### config.mk
export PLATFORM = asap7
export DESIGN_NAME = bram_stream_loader
export DESIGN_NICKNAME = d
export VERILOG_FILES = /design/src/rtl/bram_stream_loader.sv
export SDC_FILE = /design/constraint.sdc
export NUM_CORES = 1
export LEC_CHECK = 0
export CAP_MARGIN = 30
export CORE_MARGIN = 1.5
export CORE_UTILIZATION = 61
export CORNER = BC
export DETAILED_ROUTE_END_ITERATION = 10
export DONT_BUFFER_PORTS = 1
export PLACE_DENSITY = 0.79
export REMOVE_ABC_BUFFERS = 1
export SLEW_MARGIN = 0
export SYNTH_ARGS = -nofsm -noshare
export SYNTH_HDL_FRONTEND = slang
export SYNTH_SLANG_ARGS = --single-unit
### constraint.sdc
# times in ps, capacitances in fF
create_clock -name clk -period 970 [get_ports clk]
set_input_delay 48.5 -clock clk [delete_from_list [all_inputs] [get_ports clk]]
set_output_delay 48.5 -clock clk [all_outputs]
set_load 2 [all_outputs]
### src/rtl/bram_stream_loader.sv
// BRAM preload engine: writes a valid/ready word stream into a single-port memory,
// then reads the same region back and compares the read and write checksums.
module bram_stream_loader #(
  parameter int          BRAM_ADDR_WIDTH = 17,
  parameter int          BRAM_DATA_WIDTH = 32,
  parameter logic [31:0] BASE_ADDR       = 32'h0000_0000
) (
  input  logic                       clk,
  input  logic                       reset,
  input  logic                       start,
  input  logic [BRAM_ADDR_WIDTH:0]   word_count,
  input  logic [BRAM_DATA_WIDTH-1:0] s_data,
  input  logic                       s_valid,
  output logic                       s_ready,
  output logic [31:0]                bram_addr_a,
  output logic                       bram_clk_a,
  output logic [BRAM_DATA_WIDTH-1:0] bram_wrdata_a,
  input  logic [BRAM_DATA_WIDTH-1:0] bram_rddata_a,
  output logic                       bram_en_a,
  output logic                       bram_rst_a,
  output logic [3:0]                 bram_we_a,
  output logic                       busy,
  output logic                       done,
  output logic                       error,
  output logic [BRAM_DATA_WIDTH-1:0] checksum
);

  localparam int            CW    = BRAM_ADDR_WIDTH + 1;
  localparam int            PAD   = 32 - CW - 2;
  localparam logic [CW-1:0] MAX_N = {1'b1, {BRAM_ADDR_WIDTH{1'b0}}};
  localparam logic [CW-1:0] ONE   = {{BRAM_ADDR_WIDTH{1'b0}}, 1'b1};

  typedef enum logic [2:0] {
    IDLE  = 3'd0,
    WRITE = 3'd1,
    READ  = 3'd2,
    DRAIN = 3'd3,
    DONE  = 3'd4
  } state_t;

  state_t                     state_r, state_next_s;
  logic [CW-1:0]              n_r, idx_r;
  logic [BRAM_DATA_WIDTH-1:0] wsum_r, rsum_r, rsum_next_s, checksum_r;
  logic                       rd_pend_r, error_r;
  logic                       accept_s, xfer_s, issue_s, last_s;
  logic                       ready_s, en_s;
  logic [3:0]                 we_s;
  logic [31:0]                idx_addr_s;

  assign last_s      = (idx_r == (n_r - ONE));
  assign idx_addr_s  = BASE_ADDR + {{PAD{1'b0}}, idx_r, 2'b00};
  assign rsum_next_s = rd_pend_r ? (rsum_r + bram_rddata_a) : rsum_r;

  // Next-state decode and combinational memory-port drive
  always_comb begin
    state_next_s  = state_r;
    ready_s       = 1'b0;
    en_s          = 1'b0;
    we_s          = 4'h0;
    bram_addr_a   = BASE_ADDR;
    bram_wrdata_a = {BRAM_DATA_WIDTH{1'b0}};
    accept_s      = 1'b0;
    xfer_s        = 1'b0;
    issue_s       = 1'b0;
    case (state_r)
      IDLE: begin
        if (start) begin
          accept_s = 1'b1;
          if (word_count == {CW{1'b0}}) begin
            state_next_s = DONE;
          end else begin
            state_next_s = WRITE;
          end
        end else begin
          state_next_s = IDLE;
        end
      end
      WRITE: begin
        ready_s = 1'b1;
        if (s_valid) begin
          xfer_s        = 1'b1;
          en_s          = 1'b1;
          we_s          = 4'hF;
          bram_addr_a   = idx_addr_s;
          bram_wrdata_a = s_data;
          if (last_s) begin
            state_next_s = READ;
          end else begin
            state_next_s = WRITE;
          end
        end else begin
          state_next_s = WRITE;
        end
      end
      READ: begin
        en_s        = 1'b1;
        issue_s     = 1'b1;
        bram_addr_a = idx_addr_s;
        if (last_s) begin
          state_next_s = DRAIN;
        end else begin
          state_next_s = READ;
        end
      end
      DRAIN:   state_next_s = DONE;
      DONE:    state_next_s = IDLE;
      default: state_next_s = IDLE;
    endcase
  end

  // Reset held low suppresses any port activity even before the state register clears
  assign s_ready    = ready_s & reset;
  assign bram_en_a  = en_s & reset;
  assign bram_we_a  = we_s & {4{reset}};
  assign bram_clk_a = clk;
  assign bram_rst_a = ~reset;
  assign busy       = (state_r != IDLE);
  assign done       = (state_r == DONE);
  assign error      = error_r;
  assign checksum   = checksum_r;

  // State, word counter, running sums and held result registers
  always_ff @(posedge clk) begin
    if (!reset) begin
      state_r    <= IDLE;
      n_r        <= {CW{1'b0}};
      idx_r      <= {CW{1'b0}};
      wsum_r     <= {BRAM_DATA_WIDTH{1'b0}};
      rsum_r     <= {BRAM_DATA_WIDTH{1'b0}};
      rd_pend_r  <= 1'b0;
      error_r    <= 1'b0;
      checksum_r <= {BRAM_DATA_WIDTH{1'b0}};
    end else begin
      state_r   <= state_next_s;
      rd_pend_r <= issue_s;
      if (accept_s) begin
        n_r        <= (word_count > MAX_N) ? MAX_N : word_count;
        idx_r      <= {CW{1'b0}};
        wsum_r     <= {BRAM_DATA_WIDTH{1'b0}};
        rsum_r     <= {BRAM_DATA_WIDTH{1'b0}};
        error_r    <= 1'b0;
        checksum_r <= {BRAM_DATA_WIDTH{1'b0}};
      end else begin
        rsum_r <= rsum_next_s;
        if (xfer_s) begin
          wsum_r <= wsum_r + s_data;
        end
        if (xfer_s || issue_s) begin
          idx_r <= last_s ? {CW{1'b0}} : (idx_r + ONE);
        end
        // The last read word lands during DRAIN, so fold it in before comparing
        if (state_r == DRAIN) begin
          error_r    <= (rsum_next_s != wsum_r);
          checksum_r <= wsum_r;
        end
      end
    end
  end

endmodule

==> impl_results.md, run 1 <==
* Asr flop ratio synth at 0%
* Max-slew violations at 0
* Post-synth cell types at 49
* Post-CTS sizing at 0
* Clk slew on worst S/H paths at 12 ps
* HPWL after detailed placement at 3270 µm
* Critical path class: clock port to primary output
* Initial Utilization at 62.6%
* Final Net Count at 1685
* Outcome: finished clean
* Main area contributors after synthesis: DFFHQNx1 21%, XNOR2x2 11%, AND2x2 6.6%
* First-pass GRT wire length at 6610 µm
* DR pass1 iterations at 4
* Skew-Pair Late Insertion Delay at 64 ps
* Area fraction of the dominant cell type after synthesis at 21.0%
* Area grow syn2layout at 2.28%
* Leakage dissipation at 143 nW
* PwrDens at 2960 mW/mm²
* Yosys warnings at 1
* Unrepaired setup endpoints after global routing: false
* RD Place Congestion at 0.599
* Max Buffers Root-to-Sink at 2
* Num CTS Buffers at 17
* Pin count of the biggest net entering global routing at 66
* Ratio of cells with drive above 1 in the final layout at 36.9%
* Final WL at 4250 µm
* Clock tree sinks at 137
* Sequential share of the synthesized area at 21.0%
* Leading area contributor after synthesis: DFFHQNx1
* Die area at 427 µm²
* # DRC at 0
* Root Driver: BUFx4
* Skew final at 4.20 ps
* Die width at 20.7 µm
* Total track usage at 11.7%
* Max-Cap Viols at 0
* Slew HR at 44.6%
* Buffers added on ports at 0
* Post-route setup TNS at 0 ps
* Yosys reg bits at 137
* Worst path arrival time at 485 ps
* Die height at 20.7 µm
* Antenna viol nets, final at 0
* Worst Hold Class: primary input to flop
* Syn Area/Cell at 0.116 µm²
* Layout fillers at 1629
* Via/cell ratio at 8.35
* IR Drop Worst-Case VDD at 1540 µV
* Worst Path Required at 922 ps
* Startpoint Class: clock port
* IO Pins at 193
* Setup violators final at 0
* TritonCTS clock tree: built
* Ys flop type: DFFHQNx1
* # diodes at 0
* Starting DRT DRC Count at 323
* Row count at 64
* Worst-margin pin slew at 177 ps
* Mapped Area at 190 µm²
* Wire length per cell at 2.45 µm
* Cell Area, Placed at 186 µm²
* Crit end category: primary output
* H-tree levels at 4
* DR vias at 14500
* Final Hold Viols at 0
* Core Area at 304 µm²
* Critical path fanouts, max at 2
* Syn Inst Count at 1639
* Post-route cell area at 195 µm²
* GRT Residual Overflow at 0
* Number of global-route vias before repair at 13000
-- cell usage in the layout, fill, tap and decap left out, types with 6 or more instances in the layout --
cell / n
INVx1: 173
AND2x2: 143
AND3x1: 140
DFFHQNx1: 136
XNOR2x2: 126
NAND2x1: 103
OA211x2: 78
AO21x1: 73
NOR2x1: 61
OR3x1: 56
OA21x2: 51
BUFx2: 38
OAI21x1: 37
OR4x1: 36
AOI21x1: 35
AND4x1: 33
MAJx2: 33
XOR2x2: 28
AO32x1: 26
OR2x2: 25
AO221x1: 16
AO22x1: 16
BUFx10: 16
TIELOx1: 14
AOI211x1: 11
OR5x1: 8
XNOR2x1: 8
AND5x1: 8
OA22x2: 6
NAND3x1: 6
AO211x2: 6
-- flip-flops by register name (all words and copies together), names as in the netlist --
name	flops
error	1
idx_r	18
rd_pend_r	1
checksum	32
n_r	18
state_r	3
wsum_r	32
rsum_r	32
-- layout make-up --
cell class | instances | area (µm²) | share of cell area (%)
Multi-Input combinational cell | 1204 | 133 | 68.5
Sequential cell | 137 | 40.0 | 20.5
Inverter | 180 | 8.03 | 4.13
Clock buffer | 22 | 4.78 | 2.46
Tap cell | 128 | 3.73 | 1.92
Timing Repair Buffer | 42 | 3.54 | 1.82
Clock inverter | 7 | 0.656 | 0.337
Tie cell | 14 | 0.612 | 0.315
-- cell families after synthesis --
group / Yosys count / share of synthesized area (%)
AO/OA/AOI/OAI: 377 / 23.5
XOR/XNOR: 162 / 13.7
adder cells (fa/ha/maj): 36 / 2.60
buffers and inverters: 297 / 8.93
flip-flops: 137 / 21.0
other: 1 / 0.0230
AND/OR/NAND/NOR: 629 / 30.2
-- worst paths after layout --
path,start,to,slack (ps),cells after the start
max,clk,bram_clk_a,436,0
min,reset,n_r[2],4,2
max reg2reg,state_r[0],idx_r[17],468,11
min reg2reg,error,error,45,1
-- metrics by stage --
| step | hold slack [ps] | std cells | util, % | total power, mW | setup slack, ps |
|---|---|---|---|---|---|
| floorplan | 39.1 | 1535 | - | 0.326 | 412 |
| global placement | 44.0 | 1666 | 61.1 | 0.335 | 416 |
| detailed placement | 44.2 | 1666 | 61.1 | 0.336 | 410 |
| CTS | 0.845 | 1732 | 63.8 | 0.574 | 413 |
| global route | 0.564 | 1734 | 64.0 | 0.587 | 436 |
| finish | 3.64 | 1734 | 64.0 | 0.575 | 436 |
-- power breakdown --
part	leakage [nW]	switching, mW	internal, mW
Sequential	22.6	0.00704	0.219
Clock	5.13	0.0958	0.145
Combinational	115	0.0524	0.0563
Total	143	0.155	0.420
-- what timing repair did --
item | 4_1_cts | 5_1_grt
setup buffers | 0 | 0
hold buffers | 37 | 0
hold endpoints to repair | 21 | 0
-- cells in the mapped netlist, types with 25 or more instances --
library cell  number
AND4x1            33
INVx1            173
DFFHQNx1         137
NAND2x1          103
AO32x1            26
OR4x1             36
OA211x2           78
OR3x1             56
NOR2x1            61
AND3x1           141
MAJx2             33
AND2x2           143
XNOR2x2          126
XOR2x2            28
AO21x1            73
OA21x2            51
BUFx2            103
AOI21x1           35
OAI21x1           37
OR2x2             25
-- metal layers --
metal  vias up  GRT usage, %  routed length, µm
M6           0             0                  0
M1        5552             -                  -
M3         977          24.2               2080
M5           0          3.06                170
M2        7803          25.4               1480
M4         142          3.89                521
M7           -             0                  0
No activity file was read; power rests on OpenSTA's default activity.
==> inputs of run 2 (changes only) <==
==> constraint.sdc (replaced) <==
# times in ps, capacitances in fF
create_clock -name clk -period 545 [get_ports clk]
set_input_delay 27.25 -clock clk [delete_from_list [all_inputs] [get_ports clk]]
set_output_delay 27.25 -clock clk [all_outputs]
set_load 2 [all_outputs]
==> impl_results.md, run 2 (synthesis results as in run 1) <==
* Outcome: finished clean
* DR vias at 15000
* TritonCTS clock tree: built
* Max Buffers Root-to-Sink at 2
* Cell Area, Placed at 186 µm²
* Fin util at 66.5%
* Worst Hold Slack at 1.65 ps
* Post-layout minimum cycle time at 419 ps
* # diodes at 0
* Max-slew violations at 0
* Crit end category: flop
* Unrepaired setup endpoints after global routing: false
* Die height at 20.7 µm
* # DRC at 0
* Die area at 427 µm²
* GRT Residual Overflow at 0
* Slew HR at 63.1%
* Post-CTS setup buffers at 0
* Crit path cell chain: INVx1 > AND3x1 > AND2x4 > NOR2x1 > BUFx3 > OR5x1 > OR3x1 > OR3x1 > OR3x1 > OR2x2 > XOR2x2 > AND2x2
* Worst path most repeated cell: OR3x1
* Startpoint Class: flop
* Buffers added on ports at 0
* Core Area at 304 µm²
* Max-Cap Viols at 0
* Ratio of cells with drive above 1 in the final layout at 40.1%
* Root Driver: BUFx4
* Crit share post-route at 76.8%
* Initial Utilization at 62.6%
* IR Drop Worst-Case VDD at 3560 µV
* Skew final at 7.18 ps
* Min-Delay Path Depth at 4
* Antenna viol nets, final at 0
* First-pass GRT wire length at 6830 µm
* Critical path fanouts, max at 55
* Worst r2r path cells at 12
* Commonest non-fill, non-tap cell in the layout: INVx1
* Wire length per cell at 2.45 µm
* RD Place Congestion at 0.615
* DR pass1 iterations at 4
* Critical path class: flop to flop
* Via/cell ratio at 8.24
* Total track usage at 12.1%
* Final Net Count at 1769
* Area grow syn2layout at 6.26%
* Slowest cell on crit path: OR5x1
* Most frequent cells in the layout: 173 x INVx1, 143 x AND2x2, 140 x AND3x1
* Worst-margin pin slew at 118 ps
* Worst Hold Class: primary input to flop
* HPWL after detailed placement at 3260 µm
* Number of global-route vias before repair at 13300
* Layout fillers at 1563
* Fmax achieved at 2390 MHz
* Leakage dissipation at 148 nW
* Pin count of the biggest net entering global routing at 66
* Row count at 64
* Crit path largest cell delay at 50 ps
* Worst path arrival time at 476 ps
* Final WL at 4450 µm
* Skew-Pair Late Insertion Delay at 67 ps
* Starting DRT DRC Count at 387
* Die width at 20.7 µm
* Post-route cell area at 202 µm²
* PwrDens at 5580 mW/mm²
* H-tree levels at 4
* Clk slew on worst S/H paths at 12 ps
* Final std cells w/o fill at 1820
* Clock tree sinks at 137
* Placed cell count at 1669
* Worst Path Required at 602 ps
* Final Hold Viols at 0
* Num CTS Buffers at 17
* IO Pins at 193
* Setup violators final at 0
-- run 2: final timing paths --
| check | startpoint | slack [ps] | endpoint |
|---|---|---|---|
| worst max-delay path | state_r[0] | 126 | idx_r[17] |
| worst min-delay path | bram_rddata_a[9] | 2 | rsum_r[9] |
| worst max register to register | state_r[0] | 126 | idx_r[17] |
| worst min register to register | error | 45 | error |
-- run 2: layout make-up --
class	instances	area [µm²]	area share, %
sequential	137	40.0	19.8
clock buffer	28	6.52	3.22
multi-input combinational	1204	133	65.9
tie	14	0.612	0.303
timing repair buffer	126	9.75	4.82
tap	128	3.73	1.85
inverter	180	8.03	3.97
clock inverter	3	0.277	0.137
-- run 2: metrics by stage --
| stage | setup TNS (ps) | power [mW] | worst slack, ps |
|---|---|---|---|
| 3_5_place_dp | 0 | 0.600 | 128 |
| 5_1_grt | 0 | 1.15 | 115 |
| 2_1_floorplan | -12.9 | 0.581 | -12.9 |
| 4_1_cts | 0 | 1.13 | 130 |
| 3_3_place_gp | 0 | 0.596 | 130 |
| 6_report | 0 | 1.13 | 126 |
-- run 2: repair_timing --
item / in CTS / in global routing
gates resized for setup: 0 / 0
hold endpoints to repair: 54 / 5
setup endpoints to repair: 0 / 0
hold buffers: 114 / 5
-- run 2: per-layer routing --
layer  wire length, µm  track usage, %
M7                   7           0.157
M6                   1               0
M5                 159            2.92
M4                 564            3.83
M3                2190            24.9
M2                1530            26.9
-- run 2: power by group --
group	switching, mW	total, mW	internal, mW
registers	0.0125	0.402	0.389
logic	0.100	0.211	0.110
clock network	0.171	0.516	0.345
-- run 2: critical path: cells and delay by family (launching register included) --
| family | cells | cell delay, ps |
|---|---|---|
| xor gates and xnor gates | 1 | 24 |
| and+or+nand+nor | 9 | 276 |
| DFF | 1 | 43 |
| buffers and inverters | 2 | 49 |
